Note: the PDK is modified. The flow below ran on ASAP7 with modified .lib files, in which the cells' delays, pin capacitances and power were randomly rescaled. The results are therefore not those of the original ASAP7. The other PDK files (.lef, .gds, wire RC) are unchanged.

## config.mk

```make
export PLATFORM = asap7
export DESIGN_NAME = usb_utmi_tx_arb_flat
export DESIGN_NICKNAME = d
export VERILOG_FILES = /design/src/rtl/usb_utmi_pkg.sv /design/src/rtl/usb_utmi_tx_arb_if.sv /design/src/rtl/usb_rr_arb.sv /design/src/rtl/usb_utmi_tx_arb.sv /design/src/flat_wrapper.sv
export SDC_FILE = /design/constraint.sdc
export NUM_CORES = 1
export LEC_CHECK = 0
export ABC_AREA = 1
export BC_NLDM_LIB_FILES = /design/modified/asap7sc7p5t_AO_RVT_FF_nldm_211120.lib /design/modified/asap7sc7p5t_INVBUF_RVT_FF_nldm_220122.lib /design/modified/asap7sc7p5t_OA_RVT_FF_nldm_211120.lib /design/modified/asap7sc7p5t_SIMPLE_RVT_FF_nldm_211120.lib /design/modified/asap7sc7p5t_SEQ_RVT_FF_nldm_220123.lib
export BUFFER_PORTS_ARGS = -buffer_cell BUFx2_ASAP7_75t_R
export CAP_MARGIN = 20
export CELL_PAD_IN_SITES_DETAIL_PLACEMENT = 0
export CELL_PAD_IN_SITES_GLOBAL_PLACEMENT = 2
export CORE_ASPECT_RATIO = 0.7
export CORE_MARGIN = 1
export CORE_UTILIZATION = 32
export CORNER = BC
export CTS_CLUSTER_DIAMETER = 15
export DETAILED_ROUTE_END_ITERATION = 12
export PLACE_DENSITY = 0.82
export RECOVER_POWER = 100
export SLEW_MARGIN = 25
export SYNTH_ARGS = -nofsm -noshare
export SYNTH_HDL_FRONTEND = slang
export SYNTH_HIERARCHICAL = 1
export SYNTH_MINIMUM_KEEP_SIZE = 0
export SYNTH_SLANG_ARGS = --single-unit
```

## constraint.sdc

```tcl
# times in ps, capacitances in fF
create_clock -name clk -period 183 [get_ports clk]
set_clock_uncertainty 5 [all_clocks]
set_input_delay 36.6 -clock clk [delete_from_list [all_inputs] [get_ports clk]]
set_output_delay 36.6 -clock clk [all_outputs]
set_load 2 [all_outputs]
```

## src/rtl/usb_utmi_pkg.sv

```systemverilog
`default_nettype none
// +--------------------------------------------------------------------------+
// | usb_utmi_pkg                                                             |
// | Shared types and defaults for the UTMI transmit arbiter.                 |
// | Rev 1.0                                                                  |
// +--------------------------------------------------------------------------+
package usb_utmi_pkg;

  typedef enum logic [1:0] {
    IDLE = 2'd0,
    XFER = 2'd1,
    GAP  = 2'd2
  } usb_tx_arb_state_t;

  localparam int USB_TX_ARB_IPG_DEFAULT = 4;

endpackage
`default_nettype wire

```

## src/rtl/usb_utmi_tx_arb_if.sv

```systemverilog
`default_nettype none
// +--------------------------------------------------------------------------+
// | usb_utmi_tx_arb_if                                                       |
// | Requester-side and UTMI-side signals of the transmit arbiter.            |
// | Rev 1.0                                                                  |
// +--------------------------------------------------------------------------+
interface usb_utmi_tx_arb_if #(
  parameter int NREQ = 2
);
  logic [NREQ-1:0]   req_valid;
  logic [NREQ*8-1:0] req_data;
  logic [NREQ-1:0]   req_ready;
  logic [NREQ-1:0]   grant;
  logic              busy;
  logic              utmi_tx_valid;
  logic [7:0]        utmi_data_in;
  logic              utmi_tx_ready;
  logic              utmi_rx_active;

  // Environment side: requesters plus the PHY.
  modport master (
    output req_valid, req_data, utmi_tx_ready, utmi_rx_active,
    input  req_ready, grant, busy, utmi_tx_valid, utmi_data_in
  );

  // Arbiter side.
  modport slave (
    input  req_valid, req_data, utmi_tx_ready, utmi_rx_active,
    output req_ready, grant, busy, utmi_tx_valid, utmi_data_in
  );
endinterface
`default_nettype wire

```

## src/rtl/usb_rr_arb.sv

```systemverilog
`default_nettype none
// +--------------------------------------------------------------------------+
// | usb_rr_arb                                                               |
// | Round-robin picker with its rotating pointer register.                   |
// | Rev 1.0                                                                  |
// +--------------------------------------------------------------------------+
module usb_rr_arb #(
  parameter int NREQ = 2
) (
  input  wire logic            clk,
  input  wire logic            rst,
  input  wire logic [NREQ-1:0] req,
  input  wire logic            advance,
  output logic      [NREQ-1:0] winner
);
  localparam int              PW     = (NREQ > 1) ? $clog2(NREQ) : 1;
  localparam logic [PW-1:0]   C_LAST = PW'(NREQ - 1);

  logic [PW-1:0] r_ptr;
  logic [PW-1:0] w_idx;
  logic [PW-1:0] w_cand;
  logic          w_found;
  int            w_pos;

  // Search starts at the pointer and wraps modulo NREQ.
  always_comb begin
    w_found = 1'b0;
    w_idx   = r_ptr;
    w_cand  = r_ptr;
    w_pos   = 0;
    for (int k = 0; k < NREQ; k++) begin
      w_pos = int'(r_ptr) + k;
      if (w_pos >= NREQ) w_pos = w_pos - NREQ;
      w_cand = PW'(w_pos);
      if (!w_found && req[w_cand]) begin
        w_found = 1'b1;
        w_idx   = w_cand;
      end
    end
    winner = '0;
    if (w_found) winner[w_idx] = 1'b1;
  end

  always_ff @(posedge clk) begin
    if (rst) begin
      r_ptr <= '0;
    end else if (advance && w_found) begin
      r_ptr <= (w_idx == C_LAST) ? '0 : w_idx + PW'(1);
    end
  end

endmodule
`default_nettype wire

```

## src/rtl/usb_utmi_tx_arb.sv

```systemverilog
`default_nettype none
// +--------------------------------------------------------------------------+
// | usb_utmi_tx_arb                                                          |
// | Arbitrates NREQ packet sources onto one UTMI transmit path.              |
// | Rev 1.0                                                                  |
// +--------------------------------------------------------------------------+
module usb_utmi_tx_arb
  import usb_utmi_pkg::*;
#(
  parameter int NREQ       = 2,
  parameter int IPG_CYCLES = USB_TX_ARB_IPG_DEFAULT
) (
  input wire logic          clk,
  input wire logic          rst,
  usb_utmi_tx_arb_if.slave  bus
);
  localparam logic [7:0] C_GAP_LOAD = 8'(IPG_CYCLES - 1);

  usb_tx_arb_state_t r_state;
  logic [NREQ-1:0]   r_grant;
  logic [7:0]        r_gap_cnt;
  logic              r_busy;

  logic [NREQ-1:0]   w_winner;
  logic              w_start;
  logic              w_owner_valid;
  logic              w_tx_valid;
  logic [7:0]        w_data;
  logic [NREQ-1:0]   w_ready;

  assign w_start       = (r_state == IDLE) && (|bus.req_valid) && !bus.utmi_rx_active;
  assign w_owner_valid = |(bus.req_valid & r_grant);

  usb_rr_arb #(
    .NREQ (NREQ)
  ) u_rr_arb (
    .clk     (clk),
    .rst     (rst),
    .req     (bus.req_valid),
    .advance (w_start),
    .winner  (w_winner)
  );

  always_ff @(posedge clk) begin
    if (rst) begin
      r_state   <= IDLE;
      r_grant   <= '0;
      r_gap_cnt <= 8'd0;
      r_busy    <= 1'b0;
    end else begin
      case (r_state)
        IDLE: begin
          if (w_start) begin
            r_state <= XFER;
            r_grant <= w_winner;
            r_busy  <= 1'b1;
          end
        end
        XFER: begin
          if (!w_owner_valid) begin
            r_state   <= GAP;
            r_grant   <= '0;
            r_gap_cnt <= C_GAP_LOAD;
          end
        end
        GAP: begin
          // Loaded with IPG_CYCLES-1 so the exit edge is the IPG_CYCLES-th.
          if (r_gap_cnt == 8'd0) begin
            r_state <= IDLE;
            r_busy  <= 1'b0;
          end else begin
            r_gap_cnt <= r_gap_cnt - 8'd1;
          end
        end
        default: begin
          r_state <= IDLE;
          r_grant <= '0;
          r_busy  <= 1'b0;
        end
      endcase
    end
  end

  // Data path is a pass-through from the granted requester.
  always_comb begin
    w_tx_valid = 1'b0;
    w_data     = 8'h00;
    w_ready    = '0;
    if (r_state == XFER) begin
      for (int i = 0; i < NREQ; i++) begin
        if (r_grant[i]) begin
          w_tx_valid = bus.req_valid[i];
          w_data     = bus.req_data[8*i +: 8];
          w_ready[i] = bus.utmi_tx_ready;
        end
      end
    end
  end

  assign bus.req_ready     = w_ready;
  assign bus.grant         = r_grant;
  assign bus.busy          = r_busy;
  assign bus.utmi_tx_valid = w_tx_valid;
  assign bus.utmi_data_in  = w_data;

endmodule
`default_nettype wire

```

## src/flat_wrapper.sv

```systemverilog
// flat-port wrapper written by rule: the top's interface ports become plain ports
module usb_utmi_tx_arb_flat import usb_utmi_pkg::*;
#(
  parameter int NREQ       = 2,
  parameter int IPG_CYCLES = USB_TX_ARB_IPG_DEFAULT
)
  (clk, rst, bus_req_valid, bus_req_data, bus_utmi_tx_ready, bus_utmi_rx_active, bus_req_ready, bus_grant, bus_busy, bus_utmi_tx_valid, bus_utmi_data_in);
  usb_utmi_tx_arb_if #(.NREQ(NREQ)) bus_i ();
  input wire logic clk;
  input wire logic rst;
  input wire logic [$bits(bus_i.req_valid)-1:0] bus_req_valid;
  input wire logic [$bits(bus_i.req_data)-1:0] bus_req_data;
  input wire logic [$bits(bus_i.utmi_tx_ready)-1:0] bus_utmi_tx_ready;
  input wire logic [$bits(bus_i.utmi_rx_active)-1:0] bus_utmi_rx_active;
  output wire logic [$bits(bus_i.req_ready)-1:0] bus_req_ready;
  output wire logic [$bits(bus_i.grant)-1:0] bus_grant;
  output wire logic [$bits(bus_i.busy)-1:0] bus_busy;
  output wire logic [$bits(bus_i.utmi_tx_valid)-1:0] bus_utmi_tx_valid;
  output wire logic [$bits(bus_i.utmi_data_in)-1:0] bus_utmi_data_in;
  assign bus_i.req_valid = bus_req_valid;
  assign bus_i.req_data = bus_req_data;
  assign bus_i.utmi_tx_ready = bus_utmi_tx_ready;
  assign bus_i.utmi_rx_active = bus_utmi_rx_active;
  assign bus_req_ready = bus_i.req_ready;
  assign bus_grant = bus_i.grant;
  assign bus_busy = bus_i.busy;
  assign bus_utmi_tx_valid = bus_i.utmi_tx_valid;
  assign bus_utmi_data_in = bus_i.utmi_data_in;
  usb_utmi_tx_arb #(.NREQ(NREQ), .IPG_CYCLES(IPG_CYCLES)) u_core (.clk(clk), .rst(rst), .bus(bus_i));
endmodule
```

## asap7_excerpts/config.mk

```make
# From asap7/config.mk (excerpt)
# A value set with ?= is a default, which the design's own settings replace.
export DONT_USE_CELLS          = *x1p*_ASAP7* *xp*_ASAP7*
export DONT_USE_CELLS          += SDF* ICG*
export IO_PLACER_H             ?= M4
export IO_PLACER_V             ?= M5
export PLACE_DENSITY ?= 0.60
export MIN_ROUTING_LAYER       ?= M2
export MIN_CLK_ROUTING_LAYER   ?= M4
export MAX_ROUTING_LAYER       ?= M7
```

## asap7_excerpts/tech.lef

```lef
# From asap7/lef/asap7_tech_1x_201209.lef (excerpt)
LAYER M1
  TYPE ROUTING ;
  DIRECTION VERTICAL ;
  PITCH 0.036 ;
  WIDTH 0.018 ;
END M1
LAYER M2
  TYPE ROUTING ;
  DIRECTION HORIZONTAL ;
  WIDTH 0.018 ;
  PITCH 0.045 0.036 ;
END M2
LAYER M3
  TYPE ROUTING ;
  DIRECTION VERTICAL ;
  PITCH 0.036 ;
  WIDTH 0.018 ;
END M3
LAYER M4
  TYPE ROUTING ;
  DIRECTION HORIZONTAL ;
  PITCH 0.048 ;
  WIDTH 0.024 ;
END M4
LAYER M5
  TYPE ROUTING ;
  DIRECTION VERTICAL ;
  PITCH 0.048 ;
  WIDTH 0.024 ;
END M5
LAYER M6
  TYPE ROUTING ;
  DIRECTION HORIZONTAL ;
  PITCH 0.064 ;
  WIDTH 0.032 ;
END M6
LAYER M7
  TYPE ROUTING ;
  DIRECTION VERTICAL ;
  PITCH 0.064 ;
  WIDTH 0.032 ;
  TYPE ROUTING ;
  DIRECTION VERTICAL ;
END M7
# From asap7/lef/asap7sc7p5t_28_R_1x_220121a.lef (excerpt)
SITE asap7sc7p5t
  CLASS CORE ;
  SIZE 0.054 BY 0.270 ;
END asap7sc7p5t
```

## asap7_excerpts/setRC.tcl

```tcl
# From asap7/setRC.tcl (excerpt)
# kohm/um and fF/um, for estimates until the routed wires are extracted.
set_layer_rc -layer M2 -resistance 4.62311E-02 -capacitance 1.84542E-01
set_layer_rc -layer M3 -resistance 3.63251E-02 -capacitance 1.53955E-01
set_layer_rc -layer M4 -resistance 2.03083E-02 -capacitance 1.89434E-01
set_layer_rc -layer M5 -resistance 1.93005E-02 -capacitance 1.71593E-01
set_layer_rc -layer M6 -resistance 1.18619E-02 -capacitance 1.76146E-01
set_layer_rc -layer M7 -resistance 1.25311E-02 -capacitance 1.47030E-01
set_wire_rc -signal -resistance 3.23151E-02 -capacitance 1.73323E-01
set_wire_rc -clock -resistance 5.13971E-02 -capacitance 1.44549E-01
```

## asap7_excerpts/modified/cells.lib

```liberty
/* modified .lib: these are not the original PDK's values */
/* An excerpt, not the whole library; the values are the modified ones that the flow read. It holds,
   for a selection of cell families, the type with the most instances after synthesis of run 1. Some
   cells of the worst setup path after synthesis of run 1 are included. Delay tables are given for
   some arcs of that path, cut to the rows and columns near its slews and loads. Where several
   tables fit an arc's edges, the slowest sets its delay; tables that set no delay on this path are
   left out. Further tables are examples, with their first few index points only. All files have the
   units and conditions of the first. Other cells, attributes and tables are omitted. */
/* /design/modified/asap7sc7p5t_AO_RVT_FF_nldm_211120.lib (modified) */
library (asap7sc7p5t_AO_RVT_FF_nldm_211120) {
  delay_model : table_lookup;
  capacitive_load_unit (1,ff);
  leakage_power_unit : "1pW";
  time_unit : "1ps";
  voltage_unit : "1V";
  nom_voltage : 0.77;
  lu_table_template (delay_template_7x7_x1) {
    variable_1 : input_net_transition;
    variable_2 : total_output_net_capacitance;
  }
  power_lut_template (power_template_7x7_x1) {
    variable_1 : input_transition_time;
    variable_2 : total_output_net_capacitance;
  }
  cell (AOI21x1_ASAP7_75t_R) {
    area : 0.11664;
    leakage_power () {
      value : 162.393;
    }
    pin (Y) {
      direction : output;
      function : "(!A1 * !B) + (!A2 * !B)";
      timing () {
        related_pin : "B";
        timing_sense : negative_unate;
        timing_type : combinational;
        when : "(A1 * !A2)";
        cell_rise (delay_template_7x7_x1) {
          index_1 ("20, 40");
          index_2 ("5.76, 11.52");
          values ( \
            "24.2796, 38.2312", \
            "30.4021, 44.4828" \
          );
        }
      }
      internal_power () {
        related_pin : "B";
        when : "(!A1 * !A2)";
        rise_power (power_template_7x7_x1) {
          index_1 ("5, 10, 20");
          index_2 ("0.36, 0.72");
          values ( \
            "0.435232, 0.44164", \
            "0.427908, 0.431463", \
            "0.433596, 0.434868" \
          );
        }
      }
    }
    pin (A1) {
      direction : input;
      capacitance : 1.38856;
    }
    pin (A2) {
      direction : input;
      capacitance : 1.22054;
    }
    pin (B) {
      direction : input;
      capacitance : 1.39061;
    }
  }
}
/* /design/modified/asap7sc7p5t_INVBUF_RVT_FF_nldm_220122.lib (modified) */
library (asap7sc7p5t_INVBUF_RVT_FF_nldm_211120) {
  lu_table_template (delay_template_7x7_x1) {
    variable_1 : input_net_transition;
    variable_2 : total_output_net_capacitance;
  }
  cell (BUFx2_ASAP7_75t_R) {
    area : 0.0729;
    leakage_power () {
      value : 119.161;
    }
    pin (Y) {
      direction : output;
      function : "A";
      timing () {
        related_pin : "A";
        timing_sense : positive_unate;
        timing_type : combinational;
        cell_rise (delay_template_7x7_x1) {
          index_1 ("5, 10");
          index_2 ("1.44, 2.88");
          values ( \
            "8.59811, 10.1477", \
            "9.63125, 11.1769" \
          );
        }
      }
    }
    pin (A) {
      direction : input;
      capacitance : 0.54819;
    }
  }
  cell (INVx1_ASAP7_75t_R) {
    area : 0.04374;
    leakage_power () {
      value : 57.4045;
    }
    pin (Y) {
      direction : output;
      function : "!A";
    }
    pin (A) {
      direction : input;
      capacitance : 0.608507;
    }
  }
  cell (INVx4_ASAP7_75t_R) {
    area : 0.08748;
    pin (Y) {
      direction : output;
      function : "!A";
      timing () {
        related_pin : "A";
        timing_sense : negative_unate;
        timing_type : combinational;
        cell_fall (delay_template_7x7_x1) {
          index_1 ("20, 40, 80");
          index_2 ("2.88, 5.76, 11.52");
          values ( \
            "5.91798, 8.25384, 11.8523", \
            "7.4048, 10.5603, 15.3626", \
            "9.16129, 13.3256, 19.681" \
          );
        }
      }
    }
    pin (A) {
      direction : input;
      capacitance : 2.30804;
    }
  }
}
/* /design/modified/asap7sc7p5t_OA_RVT_FF_nldm_211120.lib (modified) */
library (asap7sc7p5t_OA_RVT_FF_nldm_211120) {
  lu_table_template (delay_template_7x7_x1) {
    variable_1 : input_net_transition;
    variable_2 : total_output_net_capacitance;
  }
  cell (OA21x2_ASAP7_75t_R) {
    area : 0.10206;
    leakage_power () {
      value : 134.968;
    }
    pin (Y) {
      direction : output;
      function : "(A1 * B) + (A2 * B)";
      timing () {
        related_pin : "A1";
        timing_sense : positive_unate;
        timing_type : combinational;
        cell_rise (delay_template_7x7_x1) {
          index_1 ("5, 10");
          index_2 ("1.44, 2.88, 5.76");
          values ( \
            "18.1471, 21.0833, 26.1127", \
            "19.8428, 22.7797, 27.8052" \
          );
        }
      }
    }
    pin (A1) {
      direction : input;
      capacitance : 0.729661;
    }
    pin (A2) {
      direction : input;
      capacitance : 0.765218;
    }
    pin (B) {
      direction : input;
      capacitance : 0.750859;
    }
  }
}
/* /design/modified/asap7sc7p5t_SIMPLE_RVT_FF_nldm_211120.lib (modified) */
library (asap7sc7p5t_SIMPLE_RVT_FF_nldm_250407) {
  lu_table_template (delay_template_7x7) {
    variable_1 : input_net_transition;
    variable_2 : total_output_net_capacitance;
  }
  power_lut_template (power_template_7x7) {
    variable_1 : input_transition_time;
    variable_2 : total_output_net_capacitance;
  }
  cell (AND2x2_ASAP7_75t_R) {
    area : 0.08748;
    cell_leakage_power : 168.157;
    leakage_power () {
      value : 168.157;
    }
    pin (Y) {
      direction : output;
      function : "(A * B)";
      internal_power () {
        related_pin : "B";
        rise_power (power_template_7x7) {
          index_1 ("5, 10");
          index_2 ("1.44, 2.88");
          values ( \
            "0.750716, 0.775785", \
            "0.739365, 0.761277" \
          );
        }
      }
    }
    pin (A) {
      direction : input;
      capacitance : 0.627735;
    }
    pin (B) {
      direction : input;
      capacitance : 0.640482;
    }
  }
  cell (AND2x4_ASAP7_75t_R) {
    area : 0.1458;
    pin (Y) {
      direction : output;
      function : "(A * B)";
      timing () {
        related_pin : "B";
        timing_sense : positive_unate;
        timing_type : combinational;
        cell_rise (delay_template_7x7) {
          index_1 ("10, 20");
          index_2 ("2.88, 5.76");
          values ( \
            "11.6297, 13.4988", \
            "13.5634, 15.4435" \
          );
        }
      }
    }
    pin (A) {
      direction : input;
      capacitance : 1.2524;
    }
    pin (B) {
      direction : input;
      capacitance : 1.2069;
    }
  }
  cell (NAND2x1_ASAP7_75t_R) {
    area : 0.08748;
    cell_leakage_power : 78.8646;
    leakage_power () {
      value : 78.8646;
    }
    pin (Y) {
      direction : output;
      function : "(!A) + (!B)";
    }
    pin (A) {
      direction : input;
      capacitance : 1.1653;
    }
    pin (B) {
      direction : input;
      capacitance : 1.16699;
    }
  }
  cell (NAND2x2_ASAP7_75t_R) {
    area : 0.1458;
    pin (Y) {
      direction : output;
      function : "(!A) + (!B)";
      timing () {
        related_pin : "B";
        timing_sense : negative_unate;
        timing_type : combinational;
        cell_rise (delay_template_7x7) {
          index_1 ("10, 20");
          index_2 ("2.88, 5.76");
          values ( \
            "11.1465, 15.5972", \
            "14.3909, 19.334" \
          );
        }
      }
    }
    pin (A) {
      direction : input;
      capacitance : 2.26702;
    }
    pin (B) {
      direction : input;
      capacitance : 2.3995;
    }
  }
  cell (NOR2x1_ASAP7_75t_R) {
    area : 0.08748;
    cell_leakage_power : 45.8729;
    leakage_power () {
      value : 45.8729;
    }
    pin (Y) {
      direction : output;
      function : "(!A * !B)";
      timing () {
        related_pin : "A";
        timing_sense : negative_unate;
        timing_type : combinational;
        cell_rise (delay_template_7x7) {
          index_1 ("5, 10");
          index_2 ("0.72, 1.44, 2.88");
          values ( \
            "7.00172, 8.95111, 12.7639", \
            "8.25938, 10.271, 14.1028" \
          );
        }
      }
    }
    pin (A) {
      direction : input;
      capacitance : 1.38359;
    }
    pin (B) {
      direction : input;
      capacitance : 1.40232;
    }
  }
  cell (OR2x4_ASAP7_75t_R) {
    area : 0.11664;
    cell_leakage_power : 240.433;
    leakage_power () {
      value : 240.433;
    }
    pin (Y) {
      direction : output;
      function : "(A) + (B)";
      timing () {
        related_pin : "A";
        timing_sense : positive_unate;
        timing_type : combinational;
        cell_rise (delay_template_7x7) {
          index_1 ("5, 10");
          index_2 ("2.88, 5.76");
          values ( \
            "11.9381, 13.6051", \
            "12.9196, 14.5882" \
          );
        }
      }
    }
    pin (A) {
      direction : input;
      capacitance : 0.676159;
    }
    pin (B) {
      direction : input;
      capacitance : 0.674869;
    }
  }
  cell (XOR2x2_ASAP7_75t_R) {
    area : 0.16038;
    cell_leakage_power : 231.848;
    leakage_power () {
      value : 231.848;
    }
    pin (Y) {
      direction : output;
      function : "(A * !B) + (!A * B)";
      timing () {
        related_pin : "A";
        timing_sense : non_unate;
        timing_type : combinational;
        cell_rise (delay_template_7x7) {
          index_1 ("5, 10, 20");
          index_2 ("1.44, 2.88, 5.76");
          values ( \
            "16.899, 18.7903, 22.0099", \
            "17.9725, 19.8668, 23.0857", \
            "19.8394, 21.7353, 24.9562" \
          );
        }
      }
    }
    pin (A) {
      direction : input;
      capacitance : 1.03566;
    }
    pin (B) {
      direction : input;
      capacitance : 1.12501;
    }
  }
}
/* /design/modified/asap7sc7p5t_SEQ_RVT_FF_nldm_220123.lib (modified) */
library (asap7sc7p5t_SEQ_RVT_FF_nldm_220123) {
  lu_table_template (delay_template_7x7) {
    variable_1 : input_net_transition;
    variable_2 : total_output_net_capacitance;
  }
  power_lut_template (passive_power_template_7x1) {
    variable_1 : input_transition_time;
  }
  cell (DFFHQNx1_ASAP7_75t_R) {
    area : 0.2916;
    leakage_power () {
      value : 152.205;
    }
    pin (QN) {
      direction : output;
      function : "IQN";
      timing () {
        related_pin : "CLK";
        timing_sense : non_unate;
        timing_type : rising_edge;
        cell_rise (delay_template_7x7) {
          index_1 ("5, 10");
          index_2 ("1.44, 2.88, 5.76");
          values ( \
            "24.8478, 28.497, 34.6052", \
            "25.8749, 29.5284, 35.6502" \
          );
        }
      }
    }
    pin (CLK) {
      direction : input;
      capacitance : 0.568991;
      internal_power () {
        when : "(!D * !QN)";
        fall_power (passive_power_template_7x1) {
          index_1 ("5, 10, 20");
          values ( \
            "0.810231, 0.803691, 0.79787" \
          );
        }
      }
    }
    pin (D) {
      direction : input;
      capacitance : 0.677272;
    }
    ff (IQN,IQNN) {
      clocked_on : "CLK";
      next_state : "!D";
    }
  }
}
```

# results with the modified .lib
Yosys cells after proc, flatten, opt, wreduce, memory -nomap -nowiden
Cells that the tools add are included.
{ "classes": {"add_sub_neg": 5, "order_cmp": 6, "eq_ne": 6, "n_mux": 36, "bitwise_logic": 3, "n_reduce_logical": 16} }
{ "op_table": {"columns": ["cell", "count"], "rows": [
  ["2-to-1 mux 8 bit", 5],
  ["2-to-1 mux 1 bit", 19],
  ["case mux 8 bit (2 select lines)", 1],
  ["2-to-1 mux 2 bit", 7],
  ["case mux 2 bit (3 select lines)", 2],
  ["AND reduction 3 bit", 4],
  ["logical NOT 8 bit", 1],
  ["subtractor 8 x 1 -> 8 bit (second input constant)", 1],
  ["less-than comparator 1 x 2 -> 1 bit (second input constant)", 3],
  ["inequality test 2 bit (second input constant)", 3],
  ["logical AND 1 bit", 5],
  ["OR reduction 2 bit", 2],
  ["case mux 1 bit (3 select lines)", 1],
  ["adder 1 x 1 -> 2 bit (second input constant)", 1],
  ["bitwise AND 2 bit", 1],
  ["equality test 2 x 1 -> 1 bit (second input constant)", 1],
  ["equality test 2 bit (second input constant)", 1],
  ["greater-or-equal comparator 1 x 2 -> 1 bit (second input constant)", 1],
  ["greater-or-equal comparator 2 bit (second input constant)", 1],
  ["logical NOT 1 bit", 2],
  ["logical NOT 2 bit", 1],
  ["inequality test 2 x 1 -> 1 bit (second input constant)", 1],
  ["inverter 1 bit", 2],
  ["nonzero test 2 bit", 1],
  ["other kinds (4)", 5]
]} }
{ "totals": {"regBits": 14, "inputBits": 22, "output_inout_bits": 14} }

Logic depth before layout (Yosys ltp)
Gate-level depths: netlist of run 1.
{ "depth": {"depth_word": 15, "mapped_depth": 9, "mapped_depth_nobuf": 8} }

Modules after synthesis
The synthesis of run 1 kept the hierarchy.
{ "by_module_without_submodules": {"columns": ["module", "instances", "cells_per_inst", "area_per_inst_um2", "seq_area_each_um2"], "rows": [
  ["usb_utmi_tx_arb", 1, 115, 14.172, 3.791],
  ["usb_rr_arb", 1, 11, 1.108, 0.292]
]} }

Worst setup path before layout of run 1
OpenSTA, ideal clock, no wires.
{ "synth_timing": {"path_kind": "register to register", "start": "register u_core.r_state[0]", "end": "register u_core.r_gap_cnt[6]", "setup_ps": 9.9, "t_arrival_ps": 135.7, "required_ps": 168.1, "setup_slack_ps": 32.4, "path_stages_with_launch": 8, "path_cell_list": "DFFHQNx1 INVx4 NAND2x2 AOI21x1 AOI21x1 INVx4 NAND2x1 AND2x4"} }
{ "synth_between": {"elab_chain_len": 3, "word_cells_on_any_way": 7, "classes_between": "eq/ne: 4; mux: 1; reduce/logical: 2"} }
{ "synth_lines": {"columns": ["element", "line_no", "rtl"], "rows": [
  ["start, declared", "usb_utmi_tx_arb.sv:19", "usb_tx_arb_state_t r_state;"],
  ["start signal, assigned", "usb_utmi_tx_arb.sv:46", "r_state <= IDLE;"],
  ["start signal, assigned", "usb_utmi_tx_arb.sv:54", "r_state <= XFER;"],
  ["start signal, assigned", "usb_utmi_tx_arb.sv:61", "r_state <= GAP;"],
  ["equality test 2 x 1 -> 1 bit / equality test 2 bit (equally long branches)", "usb_utmi_tx_arb.sv:51", "case (r_state)"],
  ["inequality test 2 bit (no line) / nonzero test 2 bit (equally long branches)", null, null],
  ["AND reduction 3 bit (no line)", null, null],
  ["end signal, assigned", "usb_utmi_tx_arb.sv:72", "r_gap_cnt <= r_gap_cnt - 8'd1;"],
  ["end, declared", "usb_utmi_tx_arb.sv:21", "logic [7:0] r_gap_cnt;"]
]} }
Several ways; a longest one is shown, not always the timed one.
A chain may end at the register's enable or synchronous reset.

Final worst setup path of run 1
{ "layout_timing": {"start": "register u_core.r_state[0]", "end": "output bus_utmi_tx_valid"} }
{ "layout_between": {"elab_chain_len": 2} }
{ "layout_lines": {"columns": ["element", "line_no", "rtl"], "rows": [
  ["equality test 2 x 1 -> 1 bit", "usb_utmi_tx_arb.sv:89", "if (r_state == XFER) begin"],
  ["2-to-1 mux 1 bit", "usb_utmi_tx_arb.sv:89", null],
  ["end, declared", "flat_wrapper.sv:18", "output wire logic [$bits(bus_i.utmi_tx_valid)-1:0] bus_utmi_tx_valid;"]
]} }
Every way passes these cells.

The excerpt's cells in the synthesized netlist of run 1
{ "synth_cell_usage": {"columns": ["cell_type", "count", "total_area_um2"], "rows": [
  ["AND2x2", 17, 1.487],
  ["AOI21x1", 15, 1.750],
  ["DFFHQNx1", 14, 4.082],
  ["INVx1", 12, 0.525],
  ["NAND2x1", 11, 0.962],
  ["XOR2x2", 6, 0.962],
  ["AND2x4", 4, 0.583],
  ["OR2x4", 4, 0.467],
  ["OA21x2", 4, 0.408],
  ["BUFx2", 3, 0.219],
  ["NAND2x2", 2, 0.292],
  ["INVx4", 2, 0.175],
  ["NOR2x1", 1, 0.087],
  ["types not in the excerpt (14)", 31, 3.280],
  ["total", 126, 15.280]
]} }

Slew, load and delay along the worst setup path after synthesis of run 1
OpenSTA, ideal clock, no wires.
{ "synth_path_start": {"path_kind": "register to register", "launch_clock_arrival_ps": 0.0} }
{ "synth_path_arcs": {"columns": ["cell_type", "arc", "edges", "input_transition_ps", "fanout", "load_fF", "cell_delay_ps", "t_out_ps"], "rows": [
  ["DFFHQNx1", "CLK -> QN", "rise -> rise", 0.0, 3, 5.20, 32.4, 32.4],
  ["INVx4", "A -> Y", "rise -> fall", 26.0, 6, 5.85, 9.0, 41.4],
  ["NAND2x2", "B -> Y", "fall -> rise", 11.1, 3, 3.37, 12.3, 53.7],
  ["AOI21x1", "B -> Y", "rise -> fall", 17.1, 7, 5.46, 16.9, 70.6],
  ["AOI21x1", "B -> Y", "fall -> rise", 28.1, 8, 8.07, 32.4, 102.9],
  ["INVx4", "A -> Y", "rise -> fall", 51.3, 4, 4.78, 10.2, 113.1],
  ["NAND2x1", "B -> Y", "fall -> rise", 13.3, 1, 1.20, 11.2, 124.3],
  ["AND2x4", "B -> Y", "rise -> rise", 16.2, 1, 0.68, 11.4, 135.7]
]} }
{ "synth_path_end": {"t_arrival_ps": 135.7, "required_ps": 168.1, "setup_slack_ps": 32.4} }

# results with the modified .lib
==> metrics.md, run 1 <==
| Metric | Value |
|---|---|
| Outcome | `completed` |
| Cts repair resizes | `0` |
| Ant. Diodes | `0` |
| FMAX | `5646 MHz` |
| Period utilization | `about 97%` |
| Clock sink total | `14` |
| FP Rows | `21` |
| Relative slew margins | `84.92%` |
| DRT antenna net count | `0` |
| Vias per inst | `around 5.6` |
| Worst-Margin Slew | `48.26 ps` |
| Total gr overflow | `0` |
| Chip Height | `7.781 um` |
| Die Footprint | `79.83 um^2` |
| Hold Violations, Final | `0` |
| CP Class | `register to output pin` |
| Commonest non-fill, non-tap cell in the layout | `BUFx2` |
| Cell count after synthesis | `126` |
| Worst Hold Class | `primary input to register` |
| Maxcap violations | `0` |
| Area of the core | `46.54 um^2` |
| Peak supply drop | `0.004413 V` |
| Global Route Usage Sum | `roughly 4.5%` |
| Setup bufs post-CTS | `0` |
| Io pins | `36` |
| Die width | `about 10 um` |
| Largest family of logic cells by synthesized area | `simple AND/OR/NAND/NOR gates` |
| Critical Path Source Type | `register` |
| Setup tns final | `0 ps` |
| Final min period | `177.1 ps` |
| Simple-gate share of the synthesized area | `between 30% and 40%` |
| Syn Nets | `148` |
| Vias in the first global route | `1127` |
| Lkg Pwr | `18.77 nW` |
| Fillers | `234` |
| Root Buffer | `BUFx2` |
| Setup Viol. Count Final | `0` |
| RR Endpoint | `u_core/r_gap_cnt[2]$_SDFFE_PP0P_` |
| Fin nets | `185` |
| Critical path data arrival time | `between 100 and 150 ps` |
| CTS clk-pin slew, worst paths | `13 ps` |
| First-pass DRT Iterations | `2` |
| CTS tree | `built` |
| Critical Path End | `bus_utmi_tx_valid` |
| R2R Setup Slk | `about 32 ps` |
| HPWL after detailed placement | `around 240 um` |
| Total wire length | `283 um` |
| Complex-gate fraction of the synthesized area | `22.33%` |
| Layout cell share with drive strength beyond 1 | `51.55%` |
| Cells on worst reg2reg path | `7` |
| Placer congestion estimate | `0.4724` |
| Adder-Cell Fraction of Synth Area | `0%` |
| IO buf count | `35` |
| Warning count from the yosys run | `34` |
| Global-route wire length before repair | `456 um` |
| Worst R2R Start | `u_core/r_state[0]$_SDFFE_PP0P_` |
| Initial Util | `32.83%` |
| CTS H-tree depth | `1` |
| Layout area overhead | `23.66%` |
| Worst-case clock buffer depth | `2` |
| PD cells | `roughly 20000 nW/um^2` |
| Hold Slack | `26.86 ps` |
| Drt wl/cell | `~1.4 um` |
| Routed via count | `1131` |
| Largest net degree at the start of global routing | `13` |
| Final std cells w/o fill | `203` |
| Hold-fix buffers, CTS | `0` |
| Synth cell types | `27` |
| Post-layout power | `0.0003736 W` |
| CP required | `141 ps` |
| Crit path max fanout | `7` |
| Drt drc | `0` |
| Cell area after synthesis | `15.28 um^2` |
| Initial DRC count | `8` |
| Placed insts | `200` |
| Clock latency on the worst-skew pair | `21 ps` |
| RSZ-0062 raised after global routing | `false` |
| Cts bufs inserted | `3` |
| Post-synthesis xor/xnor area fraction | `6.298%` |
| Syn Area/Cell | `0.1213 um^2` |
| Fin. max-slew vios | `0` |
| CP Launch Point | `u_core/r_state[0]$_SDFFE_PP0P_` |
| Most frequent cells in the layout | `BUFx2, AND2x2, AOI21x1` |
| Seq/Total Area, Yosys | `26.72%` |
| CP endpoint kind | `output pin` |
| Synthesis-stage register bit count | `14` |
[flip-flops by register name, summed over array words and instances, names as in the netlist]
name,cells
u_core/bus.busy,1
u_core/r_gap_cnt,8
u_core/bus.grant,2
u_core/u_rr_arb/r_ptr,1
u_core/r_state,2
[worst min path at each step]
| stage | startpoint | endpoint | slack (ps) | cells after the start |
|---|---|---|---|---|
| global route | bus_utmi_rx_active | u_core/bus.busy$_SDFFE_PP0P_ | 27 | 3 |
| floorplan | u_core/r_gap_cnt[1]$_SDFFE_PP0P_ | u_core/r_gap_cnt[1]$_SDFFE_PP0P_ | 26 | 1 |
| global placement | u_core/r_gap_cnt[1]$_SDFFE_PP0P_ | u_core/r_gap_cnt[1]$_SDFFE_PP0P_ | 27 | 1 |
| CTS | bus_utmi_rx_active | u_core/bus.busy$_SDFFE_PP0P_ | 27 | 3 |
| detailed placement | u_core/r_gap_cnt[1]$_SDFFE_PP0P_ | u_core/r_gap_cnt[1]$_SDFFE_PP0P_ | 27 | 1 |
| finish | bus_utmi_rx_active | u_core/bus.busy$_SDFFE_PP0P_ | 27 | 3 |
[worst max-delay path, stage by stage, from the launching register on]
cell	delay, ps
DFFHQNx1	34
INVx4	11
NAND2x2	11
AOI21x1	24
OA21x2	23
BUFx2	10
[Yosys cell counts, drive strengths merged]
cell type | instances | area (um^2)
AND2 | 21 | 2.070
INV | 17 | 0.8894
AOI21 | 15 | 1.750
DFFHQN | 14 | 4.082
NAND2 | 13 | 1.254
AO22 | 8 | 1.050
AND3 | 7 | 0.6269
XOR2 | 6 | 0.9623
BUF | 5 | 0.4811
OR2 | 5 | 0.5540
OA21 | 4 | 0.4082
OR3 | 3 | 0.3062
OR5 | 3 | 0.3499
OR4 | 2 | 0.2041
AO21 | 1 | 0.08748
NOR2 | 1 | 0.08748
OAI21 | 1 | 0.1166
[layer usage]
| layer | share of wire, % | routed length, um | GRT usage [%] |
|---|---|---|---|
| M3 | 43 | 121 | 7.959 |
| M7 | 0 | 0 | 0 |
| M6 | 0 | 0 | 0 |
| M5 | 9.9 | 28 | 2.205 |
| M4 | 6.4 | 18 | 1.420 |
| M2 | 41 | 115 | 10.47 |
[where the power goes]
part / internal [W] / switching (W) / total, W / leakage [nW]
logic: 0.0000862 / 0.0000644 / 0.000151 / 16.3
clock network: 0.0000291 / 0.0000393 / 0.0000684 / 0.179
registers: 0.000143 / 0.0000116 / 0.000154 / 2.31
[cell type report]
class / count / area, um^2 / share of cell area, %
clock buffer: 3 / 0.2187 / 1.157
timing repair buffer: 37 / 2.697 / 14.27
sequential: 14 / 4.082 / 21.60
inverter: 17 / 0.8456 / 4.475
multi-input combinational: 90 / 9.827 / 52.01
tap: 42 / 1.225 / 6.481
[through the flow]
stage | worst slack [ps] | area (um^2) | utilization [%]
floorplan | 32.39 | 15.28 | -
global placement | 27.95 | 18.75 | 40.29
detailed placement | 26.09 | 18.75 | 40.29
CTS | 5.668 | 18.97 | 40.76
global route | 1.484 | 18.90 | 40.60
finish | 5.886 | 18.90 | 40.60
[cells by family (layout without fill, tap and decap cells)]
logic type / Yosys count / in the layout
AOI/OAI and AO/OA: 29 / 29
and+or+nand+nor: 55 / 55
DFF: 14 / 14
xor gates and xnor gates: 6 / 6
buffers and inverters: 22 / 57
No activity file was read; power rests on OpenSTA's default activity.
==> run 2: changes to the inputs <==
--- a/config.mk
+++ b/config.mk
@@ -17,7 +17,7 @@
 export CORNER = BC
 export CTS_CLUSTER_DIAMETER = 15
 export DETAILED_ROUTE_END_ITERATION = 12
-export PLACE_DENSITY = 0.82
+export PLACE_DENSITY_LB_ADDON = 0.12
 export RECOVER_POWER = 100
 export SLEW_MARGIN = 25
 export SYNTH_ARGS = -nofsm -noshare
# results with the modified .lib
==> metrics.md, run 2 (synthesis results as in run 1) <==
| Metric | Value |
|---|---|
| Cells on worst reg2reg path | `8 (was 7)` |
| Io pins | `36 (unchanged)` |
| Critical Path End | `bus_utmi_data_in[5] (was bus_utmi_tx_valid)` |
| Largest net degree at the start of global routing | `13 (unchanged)` |
| HPWL after detailed placement | `256.4 um (was 236.2 um)` |
| Initial DRC count | `30 (was 8)` |
| Drt drc | `0 (unchanged)` |
| PD cells | `20090 nW/um^2 (was 19770 nW/um^2)` |
| Final std cells w/o fill | `205 (was 203)` |
| Worst R2R Start | `u_core/r_state[1]$_SDFFE_PP0P_ (was u_core/r_state[0]$_SDFFE_PP0P_)` |
| Critical Path Source Type | `register (unchanged)` |
| Ant. Diodes | `0 (unchanged)` |
| CP Class | `register to output pin (unchanged)` |
| Fin area | `18.94 um^2 (was 18.90 um^2)` |
| R2R Setup Slk | `32 ps (about the same)` |
| Setup Viol. Count Final | `0 (unchanged)` |
| Chip Height | `7.781 um (unchanged)` |
| FP Rows | `21 (unchanged)` |
| Drt wl/cell | `1.517 um (was 1.394 um)` |
| Total gr overflow | `0 (unchanged)` |
| Root Buffer | `BUFx2 (unchanged)` |
| Lkg Pwr | `18.70 nW (was 18.77 nW)` |
| CTS tree | `built (unchanged)` |
| First-pass DRT Iterations | `2 (unchanged)` |
| CP endpoint kind | `output pin (unchanged)` |
| Routed via count | `1137 (was 1131)` |
| IO buf count | `35 (unchanged)` |
| CTS clk-pin slew, worst paths | `16 ps (was 13 ps)` |
| Maxcap violations | `0 (unchanged)` |
| Worst-case clock buffer depth | `2 (unchanged)` |
| Cts bufs inserted | `3 (unchanged)` |
| Fin. max-slew vios | `0 (unchanged)` |
| Vias in the first global route | `1058 (was 1127)` |
| Setup WS pre-CTS | `25.42 ps (was 26.09 ps)` |
| Layout cell share with drive strength beyond 1 | `50.92% (was 51.55%)` |
| Max FFs per register | `8 (unchanged)` |
| Clock latency on the worst-skew pair | `22 ps (was 21 ps)` |
| Period utilization | `94.56% (was 96.78%)` |
| Relative slew margins | `85.39% (was 84.92%)` |
| Die Footprint | `79.83 um^2 (unchanged)` |
| Placed insts | `200 (unchanged)` |
| Worst Hold Class | `primary input to register (unchanged)` |
| Final WS setup | `9.959 ps (was 5.886 ps)` |
| Vias per inst | `5.546 (was 5.571)` |
| Total wire length | `311 um (was 283 um)` |
| Global-route wire length before repair | `491 um (was 456 um)` |
| Outcome | `completed (unchanged)` |
| Fin nets | `186 (was 185)` |
| Die width | `10.26 um (unchanged)` |
| Worst-Margin Slew | `46.76 ps (was 48.26 ps)` |
| Setup tns final | `0 ps (unchanged)` |
| DRT antenna net count | `0 (unchanged)` |
| Peak supply drop | `0.004445 V (was 0.004413 V)` |
| Crit path max fanout | `11 (was 7)` |
| Initial Util | `32.83% (unchanged)` |
| CP Launch Point | `u_core/r_state[1]$_SDFFE_PP0P_ (was u_core/r_state[0]$_SDFFE_PP0P_)` |
| Largest Register | `u_core/r_gap_cnt (unchanged)` |
| Layout area overhead | `23.95% (was 23.66%)` |
| CP required | `141 ps (about the same)` |
| Global Route Usage Sum | `4.925% (was 4.473%)` |
| Hold Violations, Final | `0 (unchanged)` |
| FMAX | `5779 MHz (was 5646 MHz)` |
| Critical path data arrival time | `131 ps (was 136 ps)` |
| Most frequent cells in the layout | `BUFx2, AND2x2, INVx1, AOI21x1, DFFHQNx1 (was BUFx2, AND2x2, AOI21x1)` |
| Commonest non-fill, non-tap cell in the layout | `BUFx2 (unchanged)` |
| Clock sink total | `14 (unchanged)` |
| RSZ-0062 raised after global routing | `false (unchanged)` |
| Cts repair resizes | `0 (unchanged)` |
| Placer congestion estimate | `0.5062 (was 0.4724)` |
| Placed cell areas | `18.75 um^2 (unchanged)` |
| CTS H-tree depth | `1 (unchanged)` |
| Area of the core | `46.54 um^2 (unchanged)` |
| RR Endpoint | `u_core/r_gap_cnt[6]$_SDFFE_PP0P_ (was u_core/r_gap_cnt[2]$_SDFFE_PP0P_)` |
| Final min period | `173.0 ps (was 177.1 ps)` |
run 2: cell types whose count changed in the layout (fill, tap and decap cells not counted), sizes merged:
cell  delta
BUF      +1
INV      +1
run 2: cell type report:
class,instances,area (um^2)
fill,258,27.60
multi-input combinational,90,9.769
sequential,14,4.082
timing repair buffer,38,2.785
tap,42,1.225
inverter,17,0.8019
clock buffer,3,0.2187
clock inverter,1,0.05832
run 2: timing repair:
| action | 4_1_cts | 5_1_grt |
|---|---|---|
| hold buffers | 0 | 0 |
| endpoints found under the setup margin | 0 | 1 |
| setup buffers | 0 | 1 |
run 2: per-layer routing:
| layer | global-route usage (%) | up-vias | routed length, um |
|---|---|---|---|
| M2 | 11.88 | 575 | 136 |
| M1 | - | 489 | - |
| M5 | 1.433 | 0 | 15 |
| M6 | 0 | 0 | 0 |
| M4 | 2.261 | 15 | 38 |
| M3 | 8.653 | 58 | 121 |
| M7 | 0 | - | 0 |
run 2: where the power goes:
group	internal (W)	total, W	switching, W
combinational	0.0000861	0.000151	0.0000649
sequential	0.000143	0.000154	0.0000113
clock	0.0000305	0.0000755	0.0000450
run 2: stage by stage:
step / utilization, % / hold slack, ps / power (W)
finish: 40.70 / 25.47 / 0.0003805
detailed placement: 40.29 / 27.66 / 0.0003114
global placement: 40.29 / 26.94 / 0.0003126
floorplan: - / 25.81 / 0.0002894
global route: 40.70 / 26.01 / 0.0003918
CTS: 40.88 / 25.74 / 0.0003848
run 2: critical path, stage by stage (launching register included):
cell and delay [ps]:
DFFHQNx1 37, NAND2x2 20, INVx1 23, AND2x2 17, BUFx2 10
run 2: worst min-delay path by stage:
stage                                           from                          endpoint  slack [ps]  depth (start not counted)
global placement    u_core/r_gap_cnt[1]$_SDFFE_PP0P_  u_core/r_gap_cnt[1]$_SDFFE_PP0P_          27                          1
global route                      bus_utmi_rx_active      u_core/bus.busy$_SDFFE_PP0P_          26                          3
floorplan           u_core/r_gap_cnt[1]$_SDFFE_PP0P_  u_core/r_gap_cnt[1]$_SDFFE_PP0P_          26                          1
CTS                               bus_utmi_rx_active      u_core/bus.busy$_SDFFE_PP0P_          26                          3
detailed placement  u_core/r_gap_cnt[1]$_SDFFE_PP0P_  u_core/r_gap_cnt[1]$_SDFFE_PP0P_          28                          1
finish                            bus_utmi_rx_active      u_core/bus.busy$_SDFFE_PP0P_          25                          3
==> run 3: changes to the inputs <==
--- a/config.mk
+++ b/config.mk
@@ -17,9 +17,9 @@
 export CORNER = BC
 export CTS_CLUSTER_DIAMETER = 15
 export DETAILED_ROUTE_END_ITERATION = 12
+export MAX_ROUTING_LAYER = M5
 export PLACE_DENSITY_LB_ADDON = 0.12
-export RECOVER_POWER = 100
-export SLEW_MARGIN = 25
+export RECOVER_POWER = 50
 export SYNTH_ARGS = -nofsm -noshare
 export SYNTH_HDL_FRONTEND = slang
 export SYNTH_HIERARCHICAL = 1
# results with the modified .lib
==> metrics.md, run 3 (synthesis results as in run 1) <==
| Metric | Value |
|---|---|
| First-pass DRT Iterations | `2 (unchanged)` |
| Critical path buffers and inverters | `2 (unchanged)` |
| Outcome | `completed (unchanged)` |
| Sw power | `0.0001199 W (was 0.0001212 W)` |
| Chip Height | `7.781 um (unchanged)` |
| CP endpoint kind | `output pin (unchanged)` |
| PD cells | `20080 nW/um^2 (was 20090 nW/um^2)` |
| Fin nets | `185 (was 186)` |
| Global Route Usage Sum | `6.045% (was 4.925%)` |
| Io pins | `36 (unchanged)` |
| Lkg Pwr | `18.76 nW (was 18.70 nW)` |
| Seq pwr share | `40.6% (was 40.5%)` |
| Cts repair resizes | `0 (unchanged)` |
| Min-delay src | `bus_utmi_rx_active (unchanged)` |
| Setup tns final | `0 ps (unchanged)` |
| Relative slew margins | `85.50% (was 85.39%)` |
| Hold Violations, Final | `0 (unchanged)` |
| Most frequent cells in the layout | `BUFx2, AND2x2, AOI21x1 (was BUFx2, AND2x2, INVx1, AOI21x1, DFFHQNx1)` |
| Placer congestion estimate | `0.5349 (was 0.5062)` |
| Final min period | `174.3 ps (was 173.0 ps)` |
| CTS H-tree depth | `1 (unchanged)` |
| Largest net degree at the start of global routing | `13 (unchanged)` |
| CTS tree | `built (unchanged)` |
| Initial Util | `32.83% (unchanged)` |
| Final WS setup | `8.651 ps (was 9.959 ps)` |
| Worst R2R Start | `u_core/r_state[1]$_SDFFE_PP0P_ (unchanged)` |
| Drt wl/cell | `1.471 um (was 1.517 um)` |
| Total gr overflow | `0 (unchanged)` |
| Hold Path End | `u_core/bus.busy$_SDFFE_PP0P_ (unchanged)` |
| Fin. max-slew vios | `0 (unchanged)` |
| Ant. Diodes | `0 (unchanged)` |
| CP delay by family, top | `compound AO/OA/AOI/OAI gates (was flip-flops)` |
| FMAX | `5736 MHz (was 5779 MHz)` |
| RSZ-0062 raised after global routing | `false (unchanged)` |
| Vias in the first global route | `1091 (was 1058)` |
| Clock share of power | `19.5% (was 19.9%)` |
| Sw frac | `31.57% (was 31.86%)` |
| Vias per inst | `5.608 (was 5.546)` |
| Initial DRC count | `21 (was 30)` |
| Hold-fix buffers, CTS | `0 (unchanged)` |
| Hold Path Stages | `3 (unchanged)` |
| Critical path data arrival time | `133 ps (was 131 ps)` |
| Logic pwr share | `39.9% (was 39.7%)` |
| CP Class | `register to output pin (unchanged)` |
| Cts bufs inserted | `3 (unchanged)` |
| CP peak stage delay | `32 ps (was 37 ps)` |
| Drt drc | `0 (unchanged)` |
| Slowest CP cell | `DFFHQNx1 (unchanged)` |
| FP Rows | `21 (unchanged)` |
| Maxcap violations | `0 (unchanged)` |
| Worst-Margin Slew | `46.39 ps (was 46.76 ps)` |
| CTS clk-pin slew, worst paths | `15 ps (was 16 ps)` |
| Setup bufs post-CTS | `0 (unchanged)` |
| Critical Path Source Type | `register (unchanged)` |
| DRT antenna net count | `0 (unchanged)` |
| Crit path max fanout | `7 (was 11)` |
| Area of the core | `46.54 um^2 (unchanged)` |
| Worst-case clock buffer depth | `2 (unchanged)` |
| Clock latency on the worst-skew pair | `22 ps (about the same)` |
| Max FFs per register | `8 (unchanged)` |
| Peak supply drop | `0.004153 V (was 0.004445 V)` |
| R2R Setup Slk | `31 ps (was 32 ps)` |
| CP cell instances | `INVx4 -> NAND2x2 -> AOI21x1 -> OA21x2 -> BUFx2 (was NAND2x2 -> INVx1 -> AND2x2 -> BUFx2)` |
| Die width | `10.26 um (unchanged)` |
| Worst Hold Class | `primary input to register (unchanged)` |
| Layout area overhead | `23.76% (was 23.95%)` |
| Setup WS pre-CTS | `25.07 ps (was 25.42 ps)` |
| Setup Viol. Count Final | `0 (unchanged)` |
| Total wire length | `300 um (was 311 um)` |
| Commonest non-fill, non-tap cell in the layout | `BUFx2 (unchanged)` |
| Die Footprint | `79.83 um^2 (unchanged)` |
| Global-route wire length before repair | `467 um (was 491 um)` |
| Clock sink total | `14 (unchanged)` |
| RR Endpoint | `u_core/r_gap_cnt[4]$_SDFFE_PP0P_ (was u_core/r_gap_cnt[6]$_SDFFE_PP0P_)` |
| IO buf count | `35 (unchanged)` |
| Period utilization | `95.27% (was 94.56%)` |
| Layout cell share with drive strength beyond 1 | `51.23% (was 50.92%)` |
| Cells on worst reg2reg path | `8 (unchanged)` |
| Root Buffer | `BUFx2 (unchanged)` |
| Internal cell power | `0.0002598 W (was 0.0002592 W)` |
| Largest Register | `u_core/r_gap_cnt (unchanged)` |
| HPWL after detailed placement | `249.4 um (was 256.4 um)` |
| CP required | `141 ps (about the same)` |
| Routed via count | `1144 (was 1137)` |
==> run 3: changes by cell type in the layout (fill, tap and decap cells not counted) <==
cell   delta
BUFx2     -1
INVx1     -1
INVx4     +1
==> run 3: tightest hold or removal path, cell delays in order <==
cell     delay [ps]
BUFx2             7
OR4x1             9
AOI21x1           7
==> run 3: power groups by stage <==
stage | logic [W] | registers, W | clock network (W)
after detailed placement | 0.000152 | 0.000159 | 0
after CTS | 0.000153 | 0.000155 | 0.0000758
final | 0.000152 | 0.000154 | 0.0000742
after global placement | 0.000154 | 0.000159 | 0
after floorplan | 0.000135 | 0.000155 | 0
after global routing | 0.000157 | 0.000155 | 0.0000790
==> run 3: area by class of cell <==
type / count / area (um^2)
timing repair buffer: 37 / 2.712
multi-input combinational: 90 / 9.769
sequential: 14 / 4.082
fill: 250 / 27.63
inverter: 17 / 0.8456
tap: 42 / 1.225
clock inverter: 1 / 0.05832
clock buffer: 3 / 0.2187
==> run 3: how the worst max path moves through the flow <==
stage                     cells after the start                            from                               end  slack (ps)
after global routing                          5  u_core/r_state[0]$_SDFFE_PP0P_                 bus_utmi_tx_valid           4
after CTS                                     5  u_core/r_state[0]$_SDFFE_PP0P_                 bus_utmi_tx_valid           4
after global placement                        5                bus_req_valid[0]                 bus_utmi_tx_valid          27
final                                         5  u_core/r_state[0]$_SDFFE_PP0P_                 bus_utmi_tx_valid           9
after detailed placement                      5                bus_req_valid[0]                 bus_utmi_tx_valid          25
after floorplan                               7  u_core/r_state[0]$_SDFFE_PP0P_  u_core/r_gap_cnt[6]$_SDFFE_PP0P_          32
==> run 3: per-layer routing <==
metal	wire length, um	GRT usage [%]	share of wire, %	vias up
M1	-	-	-	487
M2	132	10.56	44	593
M3	115	8.327	38	49
M4	34	2.313	11	15
M5	18	1.599	6.0	0
M6	0	-	0	0
M7	0	-	0	-
==> run 3: through the flow <==
step                area (um^2)  hold slack (ps)   power, W  utilization, %  cells
detailed placement        18.75            27.40  0.0003112           40.29    200
global route              18.91            26.99  0.0003908           40.63    204
finish                    18.91            25.71  0.0003798           40.63    204
floorplan                 15.28            25.81  0.0002894               -    126
global placement          18.75            26.95  0.0003127           40.29    200
CTS                       19.03            25.85  0.0003833           40.88    204
